==> src/rtl/uart_rx_oversample.sv <==
// UART receiver: 2-flop synchronized rx, DIV-clock oversample tick, mid-bit sampling, LSB first.
// Define UART_RX_PARITY_EN to add an even-parity bit between the data bits and the stop bit.
module uart_rx_oversample #(
    parameter int unsigned DIV        = 27,
    parameter int unsigned OVERSAMPLE = 16,
    parameter int unsigned DATA_BITS  = 8
) (
    input  logic                 clk,
    input  logic                 R,
    input  logic                 rx,
    output logic [DATA_BITS-1:0] data_out,
    output logic                 valid,
    output logic                 frame_err,
`ifdef UART_RX_PARITY_EN
    output logic                 parity_err,
`endif
    output logic                 busy,
    output logic [31:0]          frame_count
);

    localparam int unsigned DivW = (DIV > 1) ? $clog2(DIV) : 1;
    localparam int unsigned SmpW = $clog2(OVERSAMPLE);
    localparam int unsigned BitW = (DATA_BITS > 1) ? $clog2(DATA_BITS) : 1;
    localparam logic [DivW-1:0] DivLast = DivW'(DIV - 1);
    localparam logic [SmpW-1:0] SmpLast = SmpW'(OVERSAMPLE - 1);
    localparam logic [SmpW-1:0] SmpMid  = SmpW'(OVERSAMPLE / 2 - 1);
    localparam logic [BitW-1:0] BitLast = BitW'(DATA_BITS - 1);

    typedef enum logic [2:0] {
        StIdle,
        StStart,
        StData,
`ifdef UART_RX_PARITY_EN
        StParity,
`endif
        StStop,
        StWaitHigh
    } state_e;

    state_e                 state_q;
    logic                   rx_meta, rx_s;
    logic [DivW-1:0]        div_q;
    logic [SmpW-1:0]        smp_q;
    logic [BitW-1:0]        bit_q;
    logic [DATA_BITS-1:0]   shreg_q;
    logic [DATA_BITS-1:0]   shift_next;
    logic                   tick;
    logic                   at_last;
`ifdef UART_RX_PARITY_EN
    logic                   par_q;
`endif

    always_ff @(posedge clk or posedge R) begin
        if (R) begin
            rx_meta <= 1'b1;
            rx_s    <= 1'b1;
        end else begin
            rx_meta <= rx;
            rx_s    <= rx_meta;
        end
    end

    assign tick       = (div_q == DivLast);
    assign at_last    = tick && (smp_q == SmpLast);
    // Line order is LSB first, so each new bit enters at the MSB and walks down.
    assign shift_next = (shreg_q >> 1) | (DATA_BITS'(rx_s) << (DATA_BITS - 1));

    always_ff @(posedge clk or posedge R) begin
        if (R) begin
            state_q     <= StIdle;
            div_q       <= '0;
            smp_q       <= '0;
            bit_q       <= '0;
            shreg_q     <= '0;
            data_out    <= '0;
            valid       <= 1'b0;
            frame_err   <= 1'b0;
            busy        <= 1'b0;
            frame_count <= '0;
`ifdef UART_RX_PARITY_EN
            par_q       <= 1'b0;
            parity_err  <= 1'b0;
`endif
        end else begin
            valid     <= 1'b0;
            frame_err <= 1'b0;
`ifdef UART_RX_PARITY_EN
            parity_err <= 1'b0;
`endif
            div_q <= tick ? '0 : div_q + 1'b1;
            if (tick) begin
                smp_q <= (smp_q == SmpLast) ? '0 : smp_q + 1'b1;
            end

            case (state_q)
                StIdle: begin
                    if (!rx_s) begin
                        // Restart the divider so ticks are phased to the start edge.
                        state_q <= StStart;
                        busy    <= 1'b1;
                        div_q   <= '0;
                        smp_q   <= '0;
                    end
                end
                StStart: begin
                    if (tick && (smp_q == SmpMid)) begin
                        smp_q <= '0;
                        if (!rx_s) begin
                            state_q <= StData;
                            bit_q   <= '0;
                        end else begin
                            state_q <= StIdle;
                            busy    <= 1'b0;
                        end
                    end
                end
                StData: begin
                    if (at_last) begin
                        shreg_q <= shift_next;
                        if (bit_q == BitLast) begin
`ifdef UART_RX_PARITY_EN
                            state_q <= StParity;
`else
                            state_q <= StStop;
`endif
                        end else begin
                            bit_q <= bit_q + 1'b1;
                        end
                    end
                end
`ifdef UART_RX_PARITY_EN
                StParity: begin
                    if (at_last) begin
                        par_q   <= rx_s;
                        state_q <= StStop;
                    end
                end
`endif
                StStop: begin
                    if (at_last) begin
                        if (rx_s) begin
                            state_q <= StIdle;
                            busy    <= 1'b0;
`ifdef UART_RX_PARITY_EN
                            if (^{shreg_q, par_q}) begin
                                parity_err <= 1'b1;
                            end else begin
                                data_out    <= shreg_q;
                                valid       <= 1'b1;
                                frame_count <= frame_count + 32'd1;
                            end
`else
                            data_out    <= shreg_q;
                            valid       <= 1'b1;
                            frame_count <= frame_count + 32'd1;
`endif
                        end else begin
                            frame_err <= 1'b1;
                            state_q   <= StWaitHigh;
                        end
                    end
                end
                StWaitHigh: begin
                    if (rx_s) begin
                        state_q <= StIdle;
                        busy    <= 1'b0;
                    end
                end
                default: begin
                    state_q <= StIdle;
                    busy    <= 1'b0;
                end
            endcase
        end
    end

endmodule

==> config.mk <==
export PLATFORM = asap7
export DESIGN_NAME = uart_rx_oversample
export DESIGN_NICKNAME = d
export VERILOG_FILES = /design/src/rtl/uart_rx_oversample.sv
export SDC_FILE = /design/constraint.sdc
export NUM_CORES = 1
export LEC_CHECK = 0
export BUFFER_PORTS_ARGS = -buffer_cell BUFx2_ASAP7_75t_R
export CORE_MARGIN = 2
export CORE_UTILIZATION = 45
export CORNER = BC
export CTS_BUF_LIST = BUFx16f_ASAP7_75t_R
export DETAILED_ROUTE_END_ITERATION = 8
export PLACE_DENSITY = 0.77
export SETUP_SLACK_MARGIN = 5.0
export SYNTH_ARGS = -nofsm -noshare
export SYNTH_HDL_FRONTEND = slang
export SYNTH_SLANG_ARGS = --single-unit
==> constraint.sdc <==
# times in ps, capacitances in fF
create_clock -name clk -period 210 [get_ports clk]
set_clock_uncertainty 5 [all_clocks]
set_input_delay 21 -clock clk [delete_from_list [all_inputs] [get_ports clk]]
set_output_delay 21 -clock clk [all_outputs]
set_load 1 [all_outputs]
==> flow_metrics.env, run 1 <==
export IMPL_status="complete, but fails checks"
export IMPL_violations="negative setup slack"
export IMPL_drive_gt1_share_pct=37.6
export IMPL_final_core_util_pct=62.6
export IMPL_setup_ws_ps=-17.1
export IMPL_cts_root_buf="BUFx16f"
export IMPL_place_hpwl_um=722
export IMPL_wl_m2_um=355
export IMPL_min_path_type="input port to async pin"
export IMPL_async_flop_share_pct=100
export IMPL_period_share_pct=108
export IMPL_cts_made_buffers=9
export IMPL_p_sw_uw=248
export IMPL_clkPwrFrac_pct=66.7
export IMPL_antenna_cells=0
export IMPL_wl_per_cell_um=1.74
export IMPL_die_w_um=14.6
export IMPL_overflow=0
export IMPL_syn_avg_cell_area_sq_um=0.156
export IMPL_final_nets=496
export IMPL_place_congestion=0.587
export IMPL_start_util_pct=46.6
export IMPL_rsz0062_at_grt="true"
export IMPL_critPathKind="register to register"
export IMPL_firstDrtPassIters=2
export IMPL_tightest_slew_ps=99.1
export IMPL_min_period_ps=227
export IMPL_path_buf_inv=1
export IMPL_hold_viol=0
export IMPL_wl_m4_um=117
export IMPL_drv_slew=0
export IMPL_grt_pass1_vias=3318
export IMPL_grt_pass1_wl_mm=1.64
export IMPL_synthFlopType="DFFASRHQNx1"
export IMPL_rows=38
export IMPL_relSlewSlack_pct=69.0
export IMPL_seq_area_frac_synth_pct=51.5
export IMPL_drtIter0Drc=140
export IMPL_combPwrFrac_pct=2.9
export IMPL_synth_seq_cells=68
export IMPL_core_area_sq_um=107
export IMPL_crit_top_cell="OR5x1"
export IMPL_setup_viol=37
export IMPL_worst_path_stages=6
export IMPL_timing_hold_ws_ps=0.592
export IMPL_top_layer="M5"
export IMPL_grt_max_degree=30
export IMPL_p_seq_share_pct=30.3
export IMPL_drv_cap=0
export IMPL_crit_path_end_kind="register"
export IMPL_internal_power_uw=687
export IMPL_cts_tree="done"
export IMPL_vias=3590
export IMPL_r2r_cells=6
export IMPL_power_uw=935
export IMPL_critical_path_max_stage_delay_ps=44
export IMPL_clk_latency_ps=37
export IMPL_cts_buffer_depth=2
export IMPL_arrival_ps=244
export IMPL_pin_count=46
export IMPL_path_max_fanout=8
export IMPL_antenna_left=0
export IMPL_htreeDepth=3
export IMPL_die_area_sq_um=212
export IMPL_critPathRequiredTime_ps=227
export IMPL_fill_cells=494
export IMPL_cp_top_family="simple AND/OR/NAND/NOR gates"
export IMPL_yosysWarnings=1
export IMPL_ir_drop_mv=8.55
export IMPL_path_clk_slew_ps=9
export IMPL_syn_area_sq_um=50.1
export IMPL_wl_m3_um=498
export IMPL_fmax_mhz=4400
export IMPL_crit_path_start_kind="register"
export IMPL_drt_total_wl_mm=1.00
export IMPL_crit_chain="OR2x2 > OR5x1 > BUFx3 > OR4x2 > OR5x1 > XNOR2x2"
export IMPL_via_per_inst=6.25
export IMPL_leakage_uw=0.0408
export IMPL_cp_slowest_cell="DFFASRHQNx1"
export IMPL_final_cell_mix="DFFASRHQNx1, TIEHIx1, INVx1, BUFx3, BUFx2"
export IMPL_area_growth_pct=34.4
export IMPL_cts_sinks=68
export IMPL_io_buffers=45
export IMPL_power_density_nw_per_um2=13900
export IMPL_synthCells=322
export IMPL_switching_share_pct=26.5
export IMPL_synth_cell_types=28
export IMPL_track_usage_pct=5.87
export IMPL_route_detailed_drc=0
export IMPL_die_y_um=14.6
power groups by stage:
stage                     clock network, uW  logic, uW  registers, uW
after floorplan                           0       21.5            288
after global placement                    0       26.0            288
after detailed placement                  0       26.2            288
after CTS                               628       27.0            284
after global routing                    646       29.9            283
final                                   624       27.4            284
through the flow:
stage          cell area (sq um)  setup TNS [ps]  setup WS [ps]  instances
6_report                    67.3            -349          -17.1        574
5_1_grt                     67.3            -462          -20.0        574
4_1_cts                     66.7            -197          -11.3        569
3_5_place_dp                62.0            -223          -15.3        540
3_3_place_gp                62.0            -131          -11.0        540
2_1_floorplan               53.6            -646          -29.8        389
metal layers:
layer	track usage [%]	vias to the layer above
M7	0	-
M6	0	0
M5	1.79	0
M4	2.01	44
M3	11.6	254
M2	13.3	1966
M1	-	1326
area by class of cell:
cell class                      count  area (sq um)  area share (%)
Sequential cell                    68          25.8            38.3
Multi-Input combinational cell    187          21.8            32.4
Timing Repair Buffer              104          8.79            13.1
Tie cell                           68          2.97            4.42
Clock buffer                        9          2.89            4.29
Inverter                           55          2.42            3.59
Tap cell                           76          2.22            3.29
Clock inverter                      7         0.452           0.671
synth_stat cells, types with 7 or more instances:
master | instances | area share, %
NAND2x1 | 8 | 1.4
NOR2x1 | 7 | 1.2
XNOR2x1 | 12 | 4.2
OR5x1 | 12 | 2.8
AND3x1 | 8 | 1.4
AND2x2 | 20 | 3.5
DFFASRHQNx1 | 68 | 51
OR2x2 | 8 | 1.4
AOI21x1 | 16 | 3.7
OR4x1 | 21 | 4.3
BUFx2 | 8 | 1.2
OR3x1 | 23 | 4.0
XNOR2x2 | 20 | 6.4
INVx1 | 55 | 4.8
state kept, by name, indices dropped and copies added, names as in the netlist:
name         flops
bit_q            3
busy             1
data_out         8
div_q            5
frame_count     32
frame_err        1
rx_meta          1
rx_s             1
shreg_q          8
smp_q            4
state_q          3
valid            1
final timing paths:
path / slack [ps] / to / startpoint
min reg2reg: 27 / rx_s$_DFF_PP1_ / rx_meta$_DFF_PP1_
max: -17 / frame_count[14]$_DFFE_PP0P_ / div_q[1]$_DFF_PP0_
max in group asynchronous: 137 / frame_count[14]$_DFFE_PP0P_ / R
max reg2reg: -17 / frame_count[14]$_DFFE_PP0P_ / div_q[1]$_DFF_PP0_
min: 0.6 / frame_count[24]$_DFFE_PP0P_ / R
min in group clk: 1 / rx_meta$_DFF_PP1_ / rx
worst register-to-register path: stages (launching register included):
cell	delay, ps
DFFASRHQNx1	44
OR2x2	21
OR5x1	29
BUFx3	16
OR4x2	41
OR5x1	35
XNOR2x2	22
cells by family after synthesis:
group                      count (synthesis)  synth area share, %
and+or+nand+nor                          117                 22.4
DFF                                       68                 51.5
buffers and inverters                     66                 6.49
AOI/OAI and AO/OA                         34                 7.71
other                                      1               0.0873
adders and majority gates                  1                0.262
xor gates and xnor gates                  35                 11.6
timing repair:
item,CTS,global route
pin swaps,18,11
gates resized for setup,9,6
gates cloned,3,0
hold endpoints to repair,1,0
hold buffers,2,0
setup buffers,8,6
endpoints found under the setup margin,35,43
Note: power is estimated with default switching activity, not from simulation.
==> inputs of run 2 (changes only) <==
- CTS_BUF_LIST: BUFx16f_ASAP7_75t_R -> not set
- GPL_TIMING_DRIVEN: not set -> 0
==> flow_metrics.env, run 2 (synthesis results as in run 1) <==
export IMPL_cts_made_buffers=9
export IMPL_grt_util_m3_pct=11.7
export IMPL_grt_use_m4_pct=1.58
export IMPL_final_cell_mix="DFFASRHQNx1, TIEHIx1, BUFx2, INVx1"
export IMPL_cts_buffer_depth=2
export IMPL_relSlewSlack_pct=22.8
export IMPL_pin_count=46
export IMPL_power_density_nw_per_um2=9120
export IMPL_place_hpwl_um=681
export IMPL_drv_cap=0
export IMPL_reg2reg_from="frame_count[2]$_DFFE_PP0P_"
export IMPL_crit_path_start_kind="register"
export IMPL_fmax_mhz=4130
export IMPL_place_congestion=0.559
export IMPL_setup_viol=40
export IMPL_largest_reg_flops=32
export IMPL_drv_slew=0
export IMPL_grt_busiest_layer="M2"
export IMPL_cts_sinks=68
export IMPL_antenna_cells=0
export IMPL_route_detailed_drc=0
export IMPL_grt_pass1_vias=3185
export IMPL_period_share_pct=115
export IMPL_timing_hold_ws_ps=5.10
export IMPL_leakage_uw=0.0373
export IMPL_arrival_ps=271
export IMPL_crit_path_end_kind="register"
export IMPL_drive_gt1_share_pct=35.4
export IMPL_critPathRequiredTime_ps=239
export IMPL_rows=38
export IMPL_rsz0062_at_grt="true"
export IMPL_die_area_sq_um=212
export IMPL_die_w_um=14.6
export IMPL_cts_tree="done"
export IMPL_die_y_um=14.6
export IMPL_via_per_inst=6.24
export IMPL_start_util_pct=46.6
export IMPL_area_growth_pct=28.5
export IMPL_core_area_sq_um=107
export IMPL_hold_viol=0
export IMPL_clk_latency_ps=47
export IMPL_grt_max_degree=69
export IMPL_power_uw=587
export IMPL_r2r_slack_ps=-32
export IMPL_grt_pass1_wl_mm=1.57
export IMPL_path_clk_slew_ps=26
export IMPL_htreeDepth=3
export IMPL_wl_per_cell_um=1.77
export IMPL_tightest_slew_ps=247
export IMPL_vias=3432
export IMPL_path_max_fanout=5
export IMPL_reg2reg_to="frame_count[22]$_DFFE_PP0P_"
export IMPL_firstDrtPassIters=3
export IMPL_drtIter0Drc=110
export IMPL_io_buffers=45
export IMPL_min_path_type="input port to async pin"
export IMPL_use_m2_pct=12.2
export IMPL_critPathKind="register to register"
export IMPL_final_nets=472
export IMPL_cts_root_buf="BUFx2"
export IMPL_track_usage_pct=5.63
export IMPL_overflow=0
export IMPL_setup_ws_ps=-32.2
export IMPL_min_period_ps=242
export IMPL_antenna_left=0
export IMPL_status="complete, but fails checks"
export IMPL_ir_drop_mv=3.97
export IMPL_drt_total_wl_um=971
export IMPL_r2r_cells=6
export IMPL_violations="negative setup slack"
export IMPL_regMostFlops="frame_count"
export IMPL_reg_top3="frame_count: 32 flops, data_out: 8 flops, shreg_q: 8 flops"
==> run 2: cell types whose count changed in the layout (fill, tap and decap cells not counted), sizes merged <==
cell,delta
BUF,-23
INV,-1
==> run 2: worst max-delay path by stage <==
stage,startpoint,to,slack [ps],depth (start not counted)
floorplan,div_q[0]$_DFF_PP0_,frame_count[22]$_DFFE_PP0P_,-30,7
global placement,div_q[0]$_DFF_PP0_,frame_count[22]$_DFFE_PP0P_,-41,7
detailed placement,div_q[0]$_DFF_PP0_,frame_count[22]$_DFFE_PP0P_,-42,7
CTS,div_q[3]$_DFF_PP0_,frame_count[22]$_DFFE_PP0P_,-33,7
global route,frame_count[2]$_DFFE_PP0P_,frame_count[22]$_DFFE_PP0P_,-39,6
finish,frame_count[2]$_DFFE_PP0P_,frame_count[22]$_DFFE_PP0P_,-32,6
==> run 2: worst max-delay path, stage by stage, from the launching register on <==
cell and delay [ps]:
DFFASRHQNx1 52, OR3x1 26, OR4x1 30, OR5x2 49
BUFx6f 18, OR5x1 36, XNOR2x1 10
==> run 2: final cells by class <==
cell class | instances | area [sq um]
Fill cell | 540 | 43.1
Sequential cell | 68 | 25.8
Multi-Input combinational cell | 187 | 22.6
Timing Repair Buffer | 70 | 5.86
Tie cell | 68 | 2.97
Inverter | 55 | 2.43
Tap cell | 76 | 2.22
Buffer | 10 | 1.21
Clock buffer | 10 | 0.831
Clock inverter | 6 | 0.467
==> run 2: metal layers <==
layer  part of all wire [%]  routed length, um
M7                        0                  0
M6                        0                  0
M5                      2.9                 28
M4                      9.8                 95
M3                       52                501
M2                       36                346
==> run 2: power breakdown <==
part	leakage [uW]	internal (uW)	switching (uW)
Clock	0.000870	95.5	186
Combinational	0.0294	3.04	23.5
Sequential	0.00699	279	0.187
Total	0.0373	377	210
==> run 2: per-stage QoR <==
step	utilization [%]	area, sq um	setup WS [ps]	instances	setup TNS (ps)
2_1_floorplan	-	53.6	-29.8	389	-646
3_3_place_gp	55.0	59.1	-40.9	510	-1061
3_5_place_dp	55.0	59.1	-42.2	510	-1095
4_1_cts	58.2	62.6	-33.2	543	-993
5_1_grt	59.9	64.4	-39.4	550	-1115
6_report	59.9	64.4	-32.2	550	-905
==> run 2: what timing repair did <==
item | in CTS | in global routing
gates cloned | 2 | 2
setup buffers | 11 | 7
gates resized for setup | 16 | 24
hold buffers | 4 | 0
setup endpoints to repair | 52 | 58
pin swaps | 9 | 20
endpoints found under the hold margin | 1 | 0
==> inputs of run 3 (changes only) <==
- CTS_CLUSTER_DIAMETER: not set -> 25
- REMOVE_ABC_BUFFERS: not set -> 1
==> flow_metrics.env, run 3 (synthesis results as in run 1) <==
export IMPL_firstDrtPassIters=4
export IMPL_path_clk_slew_ps=28
export IMPL_drv_cap=0
export IMPL_cts_tree="done"
export IMPL_clk_latency_ps=48
export IMPL_fmax_mhz=4250
export IMPL_die_y_um=14.6
export IMPL_hold_viol=0
export IMPL_final_nets=481
export IMPL_htreeDepth=3
export IMPL_setup_viol=40
export IMPL_final_cells=558
export IMPL_arrival_ps=265
export IMPL_crit_top_cell="OR5x2"
export IMPL_cts_sinks=68
export IMPL_track_usage_pct=5.67
export IMPL_dp_worst_setup_slack_ps=-84.0
export IMPL_dp_cells=500
export IMPL_reg_top3="frame_count: 32 flops, data_out: 8 flops, shreg_q: 8 flops"
export IMPL_path_max_fanout=6
export IMPL_power_density_nw_per_um2=9410
export IMPL_core_area_sq_um=107
export IMPL_die_area_sq_um=212
export IMPL_cp_slowest_cell="OR5x2"
export IMPL_path_buf_inv=0
export IMPL_drive_gt1_share_pct=35.7
export IMPL_crit_path_start_kind="register"
export IMPL_setup_ws_ps=-25.2
export IMPL_drv_slew=0
export IMPL_critical_path_max_stage_delay_ps=48
export IMPL_crit_chain="OR2x2 > OR5x2 > OR5x2 > OR5x1 > XNOR2x2"
export IMPL_timing_hold_ws_ps=9.43
export IMPL_vias=3537
export IMPL_io_buffers=45
export IMPL_overflow=0
export IMPL_rsz0062_at_grt="true"
export IMPL_place_area_sq_um=58.0
export IMPL_antenna_left=0
export IMPL_crit_path_end_kind="register"
export IMPL_grt_pass1_vias=3152
export IMPL_cts_buffer_depth=2
export IMPL_route_detailed_drc=0
export IMPL_antenna_cells=0
export IMPL_relSlewSlack_pct=68.4
export IMPL_grt_pass1_wl_mm=1.57
export IMPL_critPathRequiredTime_ps=240
export IMPL_via_per_inst=6.34
export IMPL_largest_reg_flops=32
export IMPL_status="complete, but fails checks"
export IMPL_start_util_pct=46.6
export IMPL_min_path_type="input port to async pin"
export IMPL_ir_drop_mv=4.84
export IMPL_cp_top_family="simple AND/OR/NAND/NOR gates"
export IMPL_violations="negative setup slack"
export IMPL_leakage_uw=0.0354
export IMPL_postLayoutCellArea_sq_um=64.2
export IMPL_wl_per_cell_um=1.82
export IMPL_tightest_slew_ps=101
export IMPL_final_cell_mix="DFFASRHQNx1, TIEHIx1, BUFx2, INVx1, BUFx3"
export IMPL_drtIter0Drc=67
export IMPL_period_share_pct=112
export IMPL_regMostFlops="frame_count"
export IMPL_drt_total_wl_mm=1.02
export IMPL_final_core_util_pct=59.7
export IMPL_min_period_ps=235
export IMPL_place_congestion=0.525
export IMPL_cts_made_buffers=9
export IMPL_pin_count=46
export IMPL_cts_root_buf="BUFx2"
export IMPL_place_hpwl_um=650
export IMPL_die_w_um=14.6
export IMPL_critPathKind="register to register"
export IMPL_rows=38
export IMPL_area_growth_pct=28.2
export IMPL_grt_max_degree=39
export IMPL_r2r_slack_ps=-25
-- run 3: stage by stage --
step	TNS (ps)	power, uW
3_3_place_gp	-2566	312
2_1_floorplan	-1584	310
5_1_grt	-851	627
6_report	-681	604
4_1_cts	-629	606
3_5_place_dp	-2478	315
-- run 3: worst register-to-register path, stage by stage (launching register included) --
cell	delay, ps
DFFASRHQNx1	47
OR2x2	21
OR5x2	48
OR5x2	45
OR5x1	36
XNOR2x2	22
-- run 3: repair_timing --
action / in CTS / in global routing
pin swaps: 19 / 14
resized for setup: 20 / 4
hold buffers: 6 / 0
setup endpoints to repair: 56 / 45
endpoints found under the hold margin: 31 / 0
gates cloned: 4 / 2
setup buffers: 22 / 9
-- run 3: path summary, 6_finish.rpt --
path	start	endpoint	cells past startpoint
max	div_q[1]$_DFF_PP0_	frame_count[26]$_DFFE_PP0P_	5
max reg2reg	div_q[1]$_DFF_PP0_	frame_count[26]$_DFFE_PP0P_	5
min	R	data_out[4]$_DFFE_PP0P_	4
max in group asynchronous	R	rx_meta$_DFF_PP1_	5
min in group clk	rx	rx_meta$_DFF_PP1_	5
min reg2reg	rx_meta$_DFF_PP1_	rx_s$_DFF_PP1_	1
-- run 3: area by class of cell --
cell class | instances | area [sq um]
flip-flops and latches | 68 | 25.8
clock buffers | 10 | 0.889
fillers | 568 | 43.3
multi-input cells | 192 | 22.5
clock inverters | 5 | 0.437
well taps | 76 | 2.22
tie cells | 68 | 2.97
inverters | 55 | 2.43
repair buffers | 84 | 7.01
-- run 3: routing by layer --
layer	up-vias	track usage [%]	wire, um
M1	1312	-	-
M2	1941	13.1	368
M3	253	10.9	495
M4	28	1.97	131
M5	3	1.69	18
M6	0	0	3
M7	-	0	0
-- run 3: power by group --
part | internal (uW) | switching [uW] | total (uW)
sequential | 278 | 0.688 | 279
combinational | 7.05 | 23.8 | 30.8
clock | 106 | 189 | 294
total | 391 | 213 | 604
